## config.mk

```make
export PLATFORM = ihp-sg13g2
export DESIGN_NAME = cic_decim_ctrl
export DESIGN_NICKNAME = d
export VERILOG_FILES = /design/src/rtl/cic_decim_ctrl.sv
export SDC_FILE = /design/constraint.sdc
export NUM_CORES = 1
export LEC_CHECK = 0
export ABC_AREA = 1
export BUFFER_PORTS_ARGS = -buffer_cell sg13g2_buf_2
export CORE_MARGIN = 22
export CORE_UTILIZATION = 50
export DETAILED_ROUTE_END_ITERATION = 6
export PLACE_DENSITY = 0.7
export SKIP_LAST_GASP = 1
export SYNTH_ARGS = -nofsm -noshare
export SYNTH_HDL_FRONTEND = slang
export SYNTH_SLANG_ARGS = --single-unit
```

## constraint.sdc

```tcl
create_clock -name clk -period 1.9 [get_ports clk]
set_input_delay 0.38 -clock clk [delete_from_list [all_inputs] [get_ports clk]]
set_output_delay 0.38 -clock clk [all_outputs]
set_load 0.02 [all_outputs]
```

## src/rtl/cic_decim_ctrl.sv

```systemverilog
// Sequencer for the CIC decimator datapath. It applies the ratio, flushes the
// integrators and combs, generates the decimation strobe, qualifies comb output
// and counts overflow events.
module cic_decim_ctrl #(
  parameter int ORDER = 3,
  parameter int OCW   = 8
) (
  input  logic           clk,
  input  logic           reset_n,
  input  logic [2:0]     cfg_os_sel,
  input  logic           cfg_valid,
  output logic           cfg_ready,
  input  logic           in_valid,
  output logic [2:0]     int_os_sel,
  output logic           int_clr,
  output logic           dec_strobe,
  output logic           out_valid,
  input  logic           ovf_flag,
  input  logic           ovf_clr,
  output logic           ovf_sticky,
  output logic [OCW-1:0] ovf_cnt
);

  localparam int FW = $clog2(ORDER + 2);
  localparam int SW = (ORDER > 1) ? $clog2(ORDER + 1) : 1;

  typedef enum logic [1:0] {IDLE, FLUSH, SETTLE, RUN} state_t;

  state_t        state, state_nxt;
  logic [FW-1:0] flush_cnt;
  logic [SW-1:0] settle_cnt;
  logic [5:0]    dec_cnt, dec_last;
  logic          active, accept;

  // R-1 for the applied code; code 0 gives R=1, so the terminal count is 0
  assign dec_last = 6'((7'd1 << int_os_sel) - 7'd1);

  always_ff @(posedge clk) begin
    if (!reset_n) state <= IDLE;
    else          state <= state_nxt;
  end

  always_comb begin
    state_nxt  = state;
    cfg_ready  = (state != FLUSH);
    int_clr    = (state == FLUSH);
    active     = (state == SETTLE) || (state == RUN);
    accept     = cfg_valid && cfg_ready;
    dec_strobe = active && in_valid && (dec_cnt == dec_last);
    out_valid  = (state == RUN) && dec_strobe;
    case (state)
      FLUSH:   if (flush_cnt == FW'(ORDER)) state_nxt = SETTLE;
      SETTLE:  if (dec_strobe && settle_cnt == SW'(ORDER - 1)) state_nxt = RUN;
      default: state_nxt = state;
    endcase
    // A new request overrides progress; the current strobe is still issued
    if (accept) state_nxt = FLUSH;
  end

  always_ff @(posedge clk) begin
    if (!reset_n) begin
      int_os_sel <= '0;
      flush_cnt  <= '0;
      settle_cnt <= '0;
      dec_cnt    <= '0;
      ovf_sticky <= 1'b0;
      ovf_cnt    <= '0;
    end else begin
      if (accept) int_os_sel <= (cfg_os_sel == 3'd7) ? 3'd0 : cfg_os_sel;

      flush_cnt <= (state == FLUSH) ? flush_cnt + FW'(1) : '0;

      if (accept || state != SETTLE) settle_cnt <= '0;
      else if (dec_strobe)           settle_cnt <= settle_cnt + SW'(1);

      if (accept || !active) dec_cnt <= '0;
      else if (in_valid)     dec_cnt <= dec_strobe ? 6'd0 : dec_cnt + 6'd1;

      // Flag sampling outside SETTLE/RUN would count int_clr transients
      if (active && ovf_flag) begin
        ovf_sticky <= 1'b1;
        if (ovf_clr)       ovf_cnt <= OCW'(1);
        else if (!(&ovf_cnt)) ovf_cnt <= ovf_cnt + OCW'(1);
      end else if (ovf_clr) begin
        ovf_sticky <= 1'b0;
        ovf_cnt    <= '0;
      end
    end
  end

endmodule

```

## ihp-sg13g2_excerpts/config.mk

```make
# From ihp-sg13g2/config.mk (excerpt)
# A value set with ?= is a default, which the design's own settings replace.
export DONT_USE_CELLS += \
sg13g2_lgcp_1 \
sg13g2_sighold \
sg13g2_slgcp_1 \
sg13g2_dfrbp_2
export MIN_ROUTING_LAYER    ?= Metal2
export MAX_ROUTING_LAYER    ?= Metal5
```

## ihp-sg13g2_excerpts/tech.lef

```lef
# From ihp-sg13g2/lef/sg13g2_tech.lef (excerpt)
LAYER Metal1
  TYPE ROUTING ;
  DIRECTION HORIZONTAL ;
  PITCH 0.42 ;
  WIDTH 0.16 ;
END Metal1
LAYER Metal2
  TYPE ROUTING ;
  DIRECTION VERTICAL ;
  PITCH 0.48 ;
  WIDTH 0.20 ;
END Metal2
LAYER Metal3
  TYPE ROUTING ;
  DIRECTION HORIZONTAL ;
  PITCH 0.42 ;
  WIDTH 0.20 ;
END Metal3
LAYER Metal4
  TYPE ROUTING ;
  DIRECTION VERTICAL ;
  PITCH 0.48 ;
  WIDTH 0.20 ;
END Metal4
LAYER Metal5
  TYPE ROUTING ;
  DIRECTION HORIZONTAL ;
  PITCH 0.42 ;
  WIDTH 0.20 ;
END Metal5
# From ihp-sg13g2/lef/sg13g2_stdcell.lef (excerpt)
SITE CoreSite
  CLASS CORE ;
  SIZE 0.48 BY 3.78 ;
END CoreSite
```

## ihp-sg13g2_excerpts/setRC.tcl

```tcl
# From ihp-sg13g2/setRC.tcl (excerpt)
# Resistance in kohm and capacitance in pF, per um of wire. Final timing uses extracted values instead.
set_layer_rc -layer Metal2 -resistance 2.53519E-03 -capacitance 1.69121E-04
set_layer_rc -layer Metal3 -resistance 1.54329E-03 -capacitance 1.82832E-04
set_layer_rc -layer Metal4 -resistance 6.31424E-04 -capacitance 1.66454E-04
set_layer_rc -layer Metal5 -resistance 6.84051E-04 -capacitance 8.57431E-05
set_wire_rc -signal -resistance 2.07259E-03 -capacitance 1.73072E-04
set_wire_rc -clock -resistance 2.48603E-03 -capacitance 1.44812E-04
```

## ihp-sg13g2_excerpts/cells.lib

```liberty
/* Excerpt of the cell library that the flow read, with its values unchanged. It holds, for a
   selection of cell families, the type with the most total area after synthesis (run 1). It also
   covers part of the worst setup path after synthesis (run 1). Some of that path's arcs have their
   delay table, in full. Where several tables fit an arc's edges, the slowest sets its delay; tables
   that set no delay on this path are left out. Everything else is left out. */
/* ihp-sg13g2/lib/sg13g2_stdcell_typ_1p20V_25C.lib */
library (sg13g2_stdcell_typ_1p20V_25C) {
  delay_model : table_lookup;
  capacitive_load_unit (1,pf);
  leakage_power_unit : "1pW";
  time_unit : "1ns";
  voltage_unit : "1V";
  input_threshold_pct_fall : 50;
  input_threshold_pct_rise : 50;
  nom_temperature : 25;
  nom_voltage : 1.2;
  output_threshold_pct_fall : 50;
  output_threshold_pct_rise : 50;
  slew_lower_threshold_pct_fall : 20;
  slew_lower_threshold_pct_rise : 20;
  slew_upper_threshold_pct_fall : 80;
  slew_upper_threshold_pct_rise : 80;
  operating_conditions (sg13g2_stdcell_typ_1p20V_25C) {
    process : 1;
    temperature : 25;
    voltage : 1.2;
  }
  lu_table_template (TIMING_DELAY_7x7ds1) {
    variable_1 : input_net_transition;
    variable_2 : total_output_net_capacitance;
  }
  cell (sg13g2_a21oi_1) {
    area : 9.072;
    cell_leakage_power : 114.477;
    pin (Y) {
      direction : "output";
      function : "!((A1*A2)+B1)";
      max_capacitance : 0.3;
      timing () {
        related_pin : "B1";
        timing_sense : negative_unate;
        timing_type : combinational;
        when : "(A1 * !A2)";
        cell_rise (TIMING_DELAY_7x7ds1) {
          index_1 ("0.0186, 0.0966, 0.174, 0.3294, 0.6408, 1.263, 2.5074");
          index_2 ("0.001, 0.0234, 0.039, 0.0648, 0.108, 0.18, 0.3");
          values ( \
            "0.0442518, 0.177882, 0.26846, 0.41776, 0.667508, 1.08338, 1.7764", \
            "0.0714742, 0.213119, 0.303945, 0.453705, 0.703854, 1.11994, 1.81422", \
            "0.0880628, 0.246723, 0.338496, 0.488213, 0.738568, 1.15557, 1.84807", \
            "0.110441, 0.306734, 0.407092, 0.56081, 0.811394, 1.22783, 1.92065", \
            "0.141166, 0.397947, 0.520893, 0.695059, 0.958079, 1.3774, 2.0701", \
            "0.181362, 0.523613, 0.681658, 0.900786, 1.2082, 1.66193, 2.36418", \
            "0.233712, 0.687653, 0.901985, 1.1898, 1.58521, 2.13159, 2.91669" \
          );
        }
      }
    }
    pin (A1) {
      direction : "input";
      capacitance : 0.00301392;
    }
    pin (A2) {
      direction : "input";
      capacitance : 0.00304949;
    }
    pin (B1) {
      direction : "input";
      capacitance : 0.00287829;
    }
  }
  cell (sg13g2_dfrbpq_1) {
    area : 48.9888;
    cell_leakage_power : 510.516;
    pin (Q) {
      direction : "output";
      function : "IQ";
      max_capacitance : 0.3;
    }
    pin (CLK) {
      direction : "input";
      capacitance : 0.00276968;
    }
    pin (D) {
      direction : "input";
      capacitance : 0.00141962;
    }
    pin (RESET_B) {
      direction : "input";
      capacitance : 0.00508666;
    }
    ff (IQ,IQN) {
      clear : "RESET_B'";
      clocked_on : "CLK";
      next_state : "D";
    }
  }
  cell (sg13g2_nand2_1) {
    area : 7.2576;
    cell_leakage_power : 81.2456;
    pin (Y) {
      direction : "output";
      function : "!(A*B)";
      max_capacitance : 0.3;
    }
    pin (A) {
      direction : "input";
      capacitance : 0.00288593;
    }
    pin (B) {
      direction : "input";
      capacitance : 0.00297812;
    }
  }
  cell (sg13g2_nor2_1) {
    area : 7.2576;
    cell_leakage_power : 82.9235;
    pin (Y) {
      direction : "output";
      function : "!(A+B)";
      max_capacitance : 0.3;
      timing () {
        related_pin : "B";
        timing_sense : negative_unate;
        timing_type : combinational;
        cell_rise (TIMING_DELAY_7x7ds1) {
          index_1 ("0.0186, 0.0966, 0.174, 0.3294, 0.6408, 1.263, 2.5074");
          index_2 ("0.001, 0.0234, 0.039, 0.0648, 0.108, 0.18, 0.3");
          values ( \
            "0.0354437, 0.167884, 0.257977, 0.406183, 0.654438, 1.06774, 1.75696", \
            "0.0583183, 0.203188, 0.293381, 0.442158, 0.690831, 1.10461, 1.79402", \
            "0.0706742, 0.236449, 0.327929, 0.476635, 0.725244, 1.14, 1.82824", \
            "0.0875366, 0.294866, 0.395804, 0.54924, 0.798443, 1.21217, 1.90141", \
            "0.110238, 0.382659, 0.507416, 0.682432, 0.944948, 1.36212, 2.05097", \
            "0.139966, 0.503209, 0.664244, 0.885028, 1.19355, 1.64636, 2.34522", \
            "0.178398, 0.659607, 0.878351, 1.16965, 1.5666, 2.11326, 2.89652" \
          );
        }
      }
    }
    pin (A) {
      direction : "input";
      capacitance : 0.00304068;
    }
    pin (B) {
      direction : "input";
      capacitance : 0.00291906;
    }
  }
  cell (sg13g2_o21ai_1) {
    area : 9.072;
    cell_leakage_power : 126.64;
    pin (Y) {
      direction : "output";
      function : "!((A1+A2)*B1)";
      max_capacitance : 0.3;
    }
    pin (A1) {
      direction : "input";
      capacitance : 0.00337155;
    }
    pin (A2) {
      direction : "input";
      capacitance : 0.0033406;
    }
    pin (B1) {
      direction : "input";
      capacitance : 0.00320963;
    }
  }
}
```

* Cells and area after synthesis (run 1), for the excerpt's cell types
** Cells by type
- dfrbpq_1 :: count 25, total area 1224.7 um^2
- nand2_1 :: count 33, total area 239.5 um^2
- nor2_1 :: count 23, total area 166.9 um^2
- a21oi_1 :: count 14, total area 127.0 um^2
- o21ai_1 :: count 14, total area 127.0 um^2
- types not in the excerpt (17) :: count 60, total area 500.7 um^2
- total :: count 169, total area 2385.9 um^2

* Worst setup path after synthesis (run 1), arc by arc
No wires, ideal clock.
** Launch
- Path type :: input-to-output
- Input arrival :: 0.3800 ns
** Arc by arc
- nand2_1 :: pins A->Y, edge in and out rise->fall, input transition 0.0000 ns, fanout 1, load capacitance 0.0028 pF, cell delay 0.0319 ns
- a21oi_1 :: pins B1->Y, edge in and out fall->rise, input transition 0.0359 ns, fanout 1, load capacitance 0.0031 pF, cell delay 0.0630 ns
- nand2_1 :: pins B->Y, edge in and out rise->fall, input transition 0.0556 ns, fanout 1, load capacitance 0.0031 pF, cell delay 0.0559 ns
- nor2_1 :: pins A->Y, edge in and out fall->rise, input transition 0.0339 ns, fanout 2, load capacitance 0.0058 pF, cell delay 0.0752 ns
- nand2_1 :: pins A->Y, edge in and out rise->fall, input transition 0.0714 ns, fanout 4, load capacitance 0.0114 pF, cell delay 0.0948 ns
- nor2_1 :: pins B->Y, edge in and out fall->rise, input transition 0.0825 ns, fanout 1, load capacitance 0.0200 pF, cell delay 0.1752 ns
** At the end point
- Arrival time :: 0.8760 ns
- Required time :: 1.5200 ns
- Setup slack :: 0.6440 ns

==> results of run 1 <==
==> power by group <==
group / internal, mW / total (mW) / switching, mW
combinational: 0.0149 / 0.0478 / 0.0329
sequential: 0.712 / 0.716 / 0.00469
clock: 0.0579 / 0.173 / 0.115
total: 0.784 / 0.937 / 0.152
==> per-layer routing <==
layer,track usage (%),vias up,routed length [um]
Metal3,7.01,26,1680
Metal5,0,-,0
Metal1,-,651,-
Metal4,0.309,0,121
Metal2,12.2,464,2260
==> layout make-up <==
cell class | count | share of cell area (%)
flip-flops and latches | 25 | 43.1
multi-input cells | 119 | 36.0
repair buffers | 25 | 7.92
tie cells | 25 | 6.39
inverters | 23 | 4.41
clock buffers | 5 | 1.60
clock inverters | 3 | 0.575
==> state kept, by name, indices dropped and copies added (netlist names) <==
register / count
dec_cnt: 6
flush_cnt: 3
int_os_sel: 3
ovf_cnt: 8
ovf_sticky: 1
settle_cnt: 2
state: 2
==> cells in the final DEF (no fill, tap or decap), drive strengths merged <==
master	count
xnor2	2
a21oi	14
o21ai	14
inv	26
tiehi	25
nor2	25
nor3	8
buf	30
nand3	7
nor2b	3
nand2b	2
and2	2
nand2	34
a22oi	1
nand3b	1
nand4	4
xor2	1
dfrbpq	25
and3	1
==> worst paths after layout <==
path              cells after the start                       to
setup reg to reg                      8  ovf_cnt[0]$_SDFFE_PN0P_
hold reg to reg                       1  flush_cnt[0]$_SDFF_PN0_
setup / recovery                      9                out_valid
hold / removal                        1  flush_cnt[0]$_SDFF_PN0_
==> per-stage QoR <==
step / instance area (um2) / setup WS, ns / instances
after floorplan: 2560 / 0.644 / 193
after global placement: 2780 / 0.508 / 217
after detailed placement: 2780 / 0.502 / 217
after CTS: 2840 / 0.366 / 225
after global routing: 2840 / 0.239 / 225
final: 2840 / 0.379 / 225
==> cells by family after synthesis <==
family | after synthesis | synth area share, %
buf+inv | 24 | 5.55
simple gates | 87 | 29.9
flops | 25 | 51.3
xor+xnor | 3 | 1.83
other cells | 1 | 0.304
compound gates | 29 | 11.1
==> summary.txt, run 1 <==
Drt
  • Vias per cell: 5.07
  • Via count: 1141
  • DRT Pass-1 Iters: 4
  • Wire length per cell: 18.1 um
  • Antenna Nets Post-Route: 0
  • Initial drt markers: 55
  • Overall routed net length: 4060 um
  • Remaining DRCs: 0

Yosys
  • Ys flop type: dfrbpq_1
  • Syn Area/Cell: 14.1 um2
  • Synth top area share: 51.3%
  • Count leader, synth: nand2_1
  • Post-synthesis instance total: 169
  • #FFs+latches synth: 25
  • Top post-synthesis cells by area: dfrbpq_1, nand2_1, nor2_1, a21oi_1, o21ai_1
  • Post-synthesis sequential area ratio: 51.3%
  • Mapped Area: 0.00239 mm2
  • Post-synth top cells: nand2_1, dfrbpq_1, inv_1, nor2_1
  • Netlist cell types: 22
  • Synth area leader: dfrbpq_1
  • YS warnings: 1

Worst setup path
  • Required time of the critical path: 1.52 ns
  • Critical Path Slowest Stage Cell: dfrbpq_1
  • Crit path buf inv count: 2
  • Worst R2R Setup Slack: 0.62 ns
  • WS Path Type: reg -> out
  • CP Launch Type: flop
  • Worst-path cell chain: nand2_1, inv_1, nand3_1, nand2_1, nand2_1, nor2_1, nand2_1, nor2_1, buf_2
  • CP startpoint: dec_cnt[0]$_SDFFE_PP0P_
  • R2R Path Start: ovf_cnt[0]$_SDFFE_PN0P_
  • Most used cell, CP: nand2_1
  • Critical path capture point type: primary output
  • Slowest Stage Delay on Critical Path: 0.24 ns
  • CP Max Fanout: 5
  • Arr. time, crit path: 1.14 ns
  • Top delay family on crit path: simple AND/OR/NAND/NOR gates

CTS
  • CTS sink cnt: 25
  • # Post-CTS Setup Buffers: 0
  • CTS root buf: buf_2
  • Max H-tree Level: 2
  • Hold_buf cts: 0
  • Clock transition at path regs: 0.08 ns
  • Resize count post-CTS: 0
  • Inserted Clock Buffers: 5
  • CTS tree: built
  • Worst-skew pair later-pin latency: 0.20 ns
  • Clock tree buffer depth: 2

Layout
  • Fill count: 263
  • Register Area: 0.00122 mm2
  • Antenna cells: 0
  • Area of the multi-input gates: 0.00102 mm2
  • Ratio of cells with drive above 1 in the final layout: 14.7%
  • Layout area overhead: 19.0%
  • Layout Utilization: 60.8%
  • # nets final: 233

STA
  • Final Hold Vio Count: 0
  • Final slew viol count: 0
  • Max_slew headroom: 87.1%
  • Tightest Pin Transition: 0.324 ns
  • Min Tclk post-route: 1.52 ns
  • Setup Viol. Count Final: 0
  • RSZ-0062 raised after global routing: false
  • Fin Clk Skew: 0.00447 ns
  • Fmax achieved: 657 MHz
  • Max-fanout violation count: 0
  • Hold Slack: 0.280 ns
  • Tcrit/Tclk final: 80.1%
  • Setup TNS: 0 ns

Pwr
  • P_leak: 122 nW
  • Pwr Density: 330 mW/mm2
  • Pwr Total: 0.937 mW
  • Peak supply drop: 3060 uV

Die
  • Core box area: 0.00467 mm2
  • Initial Utilization: 51.1%
  • Die Wd: 113 um
  • Io pins: 25
  • Die area: 0.0128 mm2
  • # rows: 18
  • Tap Count: 0
  • Die Span Y: 113 um

Job
  • Max Cap Violations: 0

Global routing
  • Gr usage total: 4.70%
  • First-pass GRT wire length: 6650 um
  • Vias in the first global route: 1164
  • GRT Residual Overflow: 0
  • Largest net degree at the start of global routing: 8
  • Antenna violations before repair: 0

Placement
  • Hpwl dp: 3250 um
  • I/O Buffers: 24
  • GP Congestion: 0.496

Worst hold path
  • Hold Crit Class: reg -> reg
  • Worst Hold Launch: flush_cnt[0]$_SDFF_PN0_

Run status
  • Status: complete, no violations
Note: power is estimated with default switching activity, not from simulation.
==> run 2, diff against run 1 <==
==> constraint.sdc (replaced) <==
create_clock -name clk -period 1.4 [get_ports clk]
set_input_delay 0.28 -clock clk [delete_from_list [all_inputs] [get_ports clk]]
set_output_delay 0.28 -clock clk [all_outputs]
set_load 0.02 [all_outputs]
==> run 2 against run 1 <==
  * Register-to-register slack got worse by 0.45 ns
  * Clock skew about the same
  * Die area unchanged
  * Combinational power increased by 41%
  * Flip-flop and latch count unchanged
  * Clock-buffer cell count unchanged
  * Sequential power increased by 36%
  * First-iteration DRC count increased by 15%
  * Global-route usage about the same
  * Critical endpoint unchanged
  * Largest power group unchanged
==> summary.txt, run 2 (same netlist as run 1, synthesis figures left out) <==
Global routing
  • Antenna violations before repair: 0 (unchanged)
  • First-pass GRT wire length: 6600 um (-0.75%)
  • Largest net degree at the start of global routing: 8 (unchanged)
  • Vias in the first global route: 1141 (-2.0%)
  • GRT Residual Overflow: 0 (unchanged)
  • Gr usage total: 4.73% (+0.033 points)

STA
  • Tightest Pin Transition: 0.305 ns (-0.0197 ns)
  • RSZ-0062 raised after global routing: true
  • Final Hold Vio Count: 0 (unchanged)
  • Setup Viol. Count Final: 0 (unchanged)
  • Max-fanout violation count: 0 (unchanged)
  • Fmax achieved: 715 MHz
  • Tcrit/Tclk final: 99.9%
  • Final worst slack: 0.00133 ns (-0.378 ns)
  • Final slew viol count: 0 (unchanged)
  • Fin Clk Skew: 0.00426 ns (-0.000207 ns)
  • Min Tclk post-route: 1.40 ns
  • Max_slew headroom: 87.9% (+0.79 points)

Die
  • Die area: 0.0128 mm2 (unchanged)
  • Io pins: 25 (unchanged)
  • Core box area: 0.00467 mm2 (unchanged)
  • # rows: 18 (unchanged)
  • Initial Utilization: 51.1% (unchanged)
  • Tap Count: 0 (unchanged)
  • Die Wd: 113 um (unchanged)
  • Die Span Y: 113 um (unchanged)

Drt
  • Via count: 1164 (+2.0%)
  • Wire length per cell: 18.2 um (+0.57%)
  • Antenna Nets Post-Route: 0 (unchanged)
  • DRT Pass-1 Iters: 4 (unchanged)
  • Vias per cell: 5.06 (-0.20%)
  • Initial drt markers: 63 (+15%)
  • Remaining DRCs: 0 (unchanged)
  • Overall routed net length: 4180 um (+2.8%)

Layout
  • Antenna cells: 0 (unchanged)
  • Most frequent cells in the layout: nand2_1, buf_2, inv_1, tiehi, nor2_1
  • Biggest register: ovf_cnt
  • Max reg flops: 8 (unchanged)
  • Layout area overhead: 21.7%
  • Commonest non-fill, non-tap cell in the layout: nand2_1
  • Top Registers: ovf_cnt: 8 flops, dec_cnt: 6 flops
  • Ratio of cells with drive above 1 in the final layout: 18.7% (+4.0 points)
  • Non-filler instance count after layout: 230 (+2.2%)
  • Fill count: 267 (+1.5%)
  • # nets final: 238 (+2.1%)
  • Layout Utilization: 62.2% (+1.4 points)

CTS
  • Clock transition at path regs: 0.07 ns (about the same)
  • Hold_buf cts: 0 (unchanged)
  • CTS root buf: buf_2
  • Inserted Clock Buffers: 5 (unchanged)
  • CTS sink cnt: 25 (unchanged)
  • CTS tree: built
  • Max H-tree Level: 2 (unchanged)
  • Clock tree buffer depth: 2 (unchanged)
  • Worst-skew pair later-pin latency: 0.20 ns (about the same)

Worst setup path
  • CP Capture Point: out_valid
  • Required time of the critical path: 1.12 ns (-0.40 ns)
  • CP Launch Type: flop
  • Reg2Reg Depth: 8 (unchanged)
  • Critical R2R Capture: ovf_cnt[0]$_SDFFE_PN0P_
  • Worst R2R Setup Slack: 0.17 ns (-0.45 ns)
  • WS Path Type: reg -> out
  • R2R Path Start: ovf_cnt[1]$_SDFFE_PN0P_
  • CP startpoint: dec_cnt[0]$_SDFFE_PP0P_
  • CP Max Fanout: 5 (unchanged)
  • Arr. time, crit path: 1.12 ns (-0.02 ns)
  • Critical path capture point type: primary output

Pwr
  • Cell Int Power: 1.07 mW (+36%)
  • Net Sw Frac: 15.9% (-0.33 points)
  • Psw: 0.202 mW (+33%)
  • Sequential share of power: 76.7% (+0.2 points)
  • P_leak: 118 nW (-3.5%)
  • Clock Power Share: 18.0% (-0.4 points)
  • Pwr Total: 1.27 mW (+36%)
  • Peak supply drop: 2680 uV (-13%)
  • Combinational Power Share: 5.3% (+0.2 points)
  • Pwr Density: 438 mW/mm2 (+33%)

Placement
  • Hpwl dp: 3280 um (+1.0%)
  • Number of instances in the placed design: 219 (+0.92%)
  • GP Congestion: 0.496 (about the same)
  • I/O Buffers: 24 (unchanged)
  • Post-place setup slack: 0.155 ns (-0.347 ns)

Worst hold path
  • Hold Path Depth: 3 (+2)
  • Hold Crit Class: in -> reg

Job
  • Max Cap Violations: 0 (unchanged)

Run status
  • Status: complete, no violations
run 2: critical path, cell delays in order, from the launching register on:
cell and delay, ns:
dfrbpq_2 0.23, nand2_1 0.10, inv_1 0.06, nand3_1 0.07
nand2_1 0.04, nand2_1 0.07, nor2_2 0.09, nand2_2 0.08
nor2_1 0.07, buf_2 0.11
run 2: cell type report:
type / instances / area [um2] / share of cell area, %
sequential: 25 / 1240 / 42.6
multi-input combinational: 119 / 1040 / 35.7
timing repair buffer: 30 / 263 / 9.06
tie: 25 / 181 / 6.25
inverter: 23 / 125 / 4.31
clock buffer: 5 / 45.4 / 1.56
clock inverter: 3 / 16.3 / 0.563
run 2: worst min-delay path by stage:
stage / slack [ns] / end / start
detailed placement: 0.26 / flush_cnt[0]$_SDFF_PN0_ / flush_cnt[0]$_SDFF_PN0_
global placement: 0.25 / flush_cnt[0]$_SDFF_PN0_ / flush_cnt[0]$_SDFF_PN0_
CTS: 0.23 / int_os_sel[2]$_SDFFE_PN0P_ / cfg_os_sel[2]
floorplan: 0.25 / flush_cnt[0]$_SDFF_PN0_ / flush_cnt[0]$_SDFF_PN0_
finish: 0.25 / int_os_sel[2]$_SDFFE_PN0P_ / cfg_os_sel[2]
global route: 0.22 / int_os_sel[0]$_SDFFE_PN0P_ / cfg_os_sel[0]
run 2: what timing repair did:
action | CTS | global route
pin swaps | 0 | 1
setup endpoints to repair | 2 | 8
gates resized for setup | 5 | 4
setup buffers | 0 | 3
run 2: metal layers:
| metal | track usage, % | wire (um) | up-vias |
|---|---|---|---|
| Metal5 | 0 | 0 | - |
| Metal4 | 0.154 | 150 | 0 |
| Metal3 | 6.87 | 1700 | 29 |
| Metal2 | 12.7 | 2330 | 474 |
| Metal1 | - | - | 661 |
run 2: power groups by stage:
stage | logic (mW) | clock network, mW | registers, mW
detailed placement | 0.0641 | 0 | 0.994
global route | 0.0768 | 0.272 | 0.970
floorplan | 0.0359 | 0 | 0.995
CTS | 0.0644 | 0.244 | 0.972
global placement | 0.0628 | 0 | 0.994
finish | 0.0676 | 0.229 | 0.974
run 2: per-stage QoR:
step	setup TNS (ns)	area, um2	hold WS [ns]
finish	0	2900	0.250
floorplan	0	2560	0.245
detailed placement	0	2790	0.263
global placement	0	2790	0.254
CTS	0	2860	0.233
global route	-0.190	2900	0.218
==> run 3, diff against run 2 <==
--- a/config.mk
+++ b/config.mk
@@ -9,8 +9,9 @@
 export BUFFER_PORTS_ARGS = -buffer_cell sg13g2_buf_2
 export CORE_MARGIN = 22
 export CORE_UTILIZATION = 50
+export CTS_BUF_LIST = sg13g2_buf_4 sg13g2_buf_8
 export DETAILED_ROUTE_END_ITERATION = 6
-export PLACE_DENSITY = 0.7
+export PLACE_DENSITY_LB_ADDON = 0.12
 export SKIP_LAST_GASP = 1
 export SYNTH_ARGS = -nofsm -noshare
 export SYNTH_HDL_FRONTEND = slang
==> run 3 against run 2 <==
  * Via count rose by 6.7%
  * Fmax up 4.8%
  * Setup slack gained 0.064 ns
  * Cell count rose by 1.7%
  * Register-to-register slack worse by 0.02 ns
  * Total power grew 6.1%
  * Clock power increased by 32%
  * Flip-flop and latch count is the same
  * Critical path type unchanged
  * Highest routed layer unchanged
==> summary.txt, run 3 (same netlist as run 1, synthesis figures left out) <==
Drt
  • Initial drt markers: 60 (-4.8%)
  • Antenna Nets Post-Route: 0 (unchanged)
  • Post-route Metal2 wirelength: 2450 um (+5.3%)
  • DRT Pass-1 Iters: 4 (unchanged)
  • Overall routed net length: 4380 um (+4.9%)
  • Remaining DRCs: 0 (unchanged)
  • Metal3 wire len: 1700 um (+0.24%)
  • Via count: 1242 (+6.7%)
  • Vias per cell: 5.31 (+4.9%)
  • Wire length per cell: 18.7 um (+3.1%)
  • Metal4 wire length: 228 um (+52%)

CTS
  • Worst-skew pair later-pin latency: 0.20 ns (about the same)
  • Clock tree buffer depth: 2 (unchanged)
  • Max H-tree Level: 2 (unchanged)
  • CTS sink cnt: 25 (unchanged)
  • CTS tree: built
  • Inserted Clock Buffers: 5 (unchanged)
  • Clock transition at path regs: 0.05 ns (-0.02 ns)
  • Hold_buf cts: 0 (unchanged)
  • CTS root buf: buf_4

Pwr
  • Cell Int Power: 1.13 mW (+6.1%)
  • Clock Power Share: 22.4% (+4.4 points)
  • Peak supply drop: 4500 uV (+68%)
  • Sequential share of power: 72.8% (-3.9 points)
  • Combinational Power Share: 4.9% (-0.4 points)
  • P_leak: 116 nW (-2.1%)
  • Net Sw Frac: 15.9% (about the same)
  • Pwr Total: 1.35 mW (+6.1%)
  • Pwr Density: 456 mW/mm2 (+4.1%)
  • Psw: 0.215 mW (+6.1%)

Placement
  • Post-DP Area: 0.00279 mm2 (unchanged)
  • I/O Buffers: 24 (unchanged)
  • GP Congestion: 0.502 (+1.1%)
  • Hpwl dp: 3420 um (+4.2%)

Layout
  • Most frequent cells in the layout: nand2_1, inv_1, tiehi, buf_2, nor2_1
  • Ratio of cells with drive above 1 in the final layout: 17.9% (-0.75 points)
  • Max reg flops: 8 (unchanged)
  • Commonest non-fill, non-tap cell in the layout: nand2_1
  • # nets final: 242 (+1.7%)
  • Antenna cells: 0 (unchanged)
  • Fill count: 261 (-2.2%)
  • Finished Cell Area: 0.00296 mm2 (+1.9%)
  • Layout Utilization: 63.4% (+1.2 points)
  • Biggest register: ovf_cnt
  • Layout area overhead: 24.0%
  • Top Registers: ovf_cnt: 8 flops, dec_cnt: 6 flops

Worst hold path
  • Hold Path Depth: 3 (unchanged)
  • Worst Hold Launch: cfg_os_sel[0]
  • Hold Crit Class: in -> reg

Die
  • Die Wd: 113 um (unchanged)
  • Core box area: 0.00467 mm2 (unchanged)
  • # rows: 18 (unchanged)
  • Die Span Y: 113 um (unchanged)
  • Tap Count: 0 (unchanged)
  • Initial Utilization: 51.1% (unchanged)
  • Io pins: 25 (unchanged)
  • Die area: 0.0128 mm2 (unchanged)

Worst setup path
  • Required time of the critical path: 1.12 ns (about the same)
  • CP Capture Point: out_valid
  • Arr. time, crit path: 1.05 ns (-0.07 ns)
  • WS Path Type: reg -> out
  • R2R Path Start: ovf_cnt[1]$_SDFFE_PN0P_
  • Worst R2R Setup Slack: 0.15 ns (-0.02 ns)
  • Critical path capture point type: primary output
  • Reg2Reg Depth: 8 (unchanged)
  • Critical R2R Capture: ovf_cnt[0]$_SDFFE_PN0P_
  • CP startpoint: int_os_sel[1]$_SDFFE_PN0P_
  • CP Max Fanout: 6 (+1)
  • CP Launch Type: flop

STA
  • Tcrit/Tclk final: 95.3% (-4.6 points)
  • Max-fanout violation count: 0 (unchanged)
  • Max_slew headroom: 87.3% (-0.55 points)
  • Fin Clk Skew: 0.00537 ns (+0.00111 ns)
  • Final slew viol count: 0 (unchanged)
  • Setup Viol. Count Final: 0 (unchanged)
  • Min Tclk post-route: 1.33 ns (-0.0644 ns)
  • Fmax achieved: 749 MHz (+4.8%)
  • Tightest Pin Transition: 0.318 ns (+0.0138 ns)
  • Final Hold Vio Count: 0 (unchanged)
  • Setup TNS: 0 ns (unchanged)
  • RSZ-0062 raised after global routing: true

Global routing
  • First-pass GRT wire length: 6870 um (+4.0%)
  • Vias in the first global route: 1204 (+5.5%)
  • GRT Residual Overflow: 0 (unchanged)
  • Largest net degree at the start of global routing: 8 (unchanged)
  • Gr usage total: 4.98% (+0.26 points)
  • Antenna violations before repair: 0 (unchanged)

Job
  • Max Cap Violations: 0 (unchanged)

Run status
  • Status: complete, no violations
run 3: per-stage QoR:
step                      cells  hold slack [ns]  setup WS (ns)
after floorplan             193            0.245          0.234
after global placement      219            0.254          0.203
after detailed placement    219            0.260          0.164
after CTS                   227            0.259         0.0100
after global routing        234            0.265        -0.0436
final                       234            0.266         0.0657
run 3: power by group through the flow:
| stage | Combinational [mW] | Sequential (mW) | Clock [mW] |
|---|---|---|---|
| final | 0.0656 | 0.981 | 0.302 |
| after global routing | 0.0753 | 0.980 | 0.338 |
| after CTS | 0.0643 | 0.980 | 0.317 |
| after detailed placement | 0.0642 | 0.994 | 0 |
| after global placement | 0.0627 | 0.993 | 0 |
| after floorplan | 0.0359 | 0.995 | 0 |
run 3: worst min path at each step:
stage,end,slack [ns]
floorplan,flush_cnt[0]$_SDFF_PN0_,0.25
global placement,flush_cnt[0]$_SDFF_PN0_,0.25
detailed placement,flush_cnt[0]$_SDFF_PN0_,0.26
CTS,int_os_sel[0]$_SDFFE_PN0P_,0.26
global route,int_os_sel[1]$_SDFFE_PN0P_,0.26
finish,int_os_sel[0]$_SDFFE_PN0P_,0.27
run 3: layout make-up:
| type | instances | area [um2] | area share (%) |
|---|---|---|---|
| Sequential cell | 25 | 1230 | 41.7 |
| Multi-Input combinational cell | 119 | 1040 | 35.1 |
| Clock inverter | 3 | 16.3 | 0.552 |
| Inverter | 23 | 125 | 4.23 |
| Timing Repair Buffer | 34 | 290 | 9.81 |
| Clock buffer | 5 | 72.6 | 2.45 |
| Tie cell | 25 | 181 | 6.13 |
run 3: repair_timing:
action	in CTS	in global routing
setup endpoints to repair	2	7
setup buffers	0	7
pin swaps	0	4
resized for setup	4	5
run 3: metal layers:
| layer | part of all wire [%] | GRT usage (%) |
|---|---|---|
| Metal4 | 5.2 | 0.0772 |
| Metal5 | 0 | 0 |
| Metal2 | 56 | 14.1 |
| Metal3 | 39 | 6.81 |
run 3: worst max-delay path, cell delays in order (launching register included):
cell      delay, ns
dfrbpq_1       0.25
inv_1          0.08
o21ai_1        0.06
and2_1         0.11
nand2_1        0.05
nand2_1        0.06
nand2_2        0.08
nor2_1         0.07
buf_2          0.11
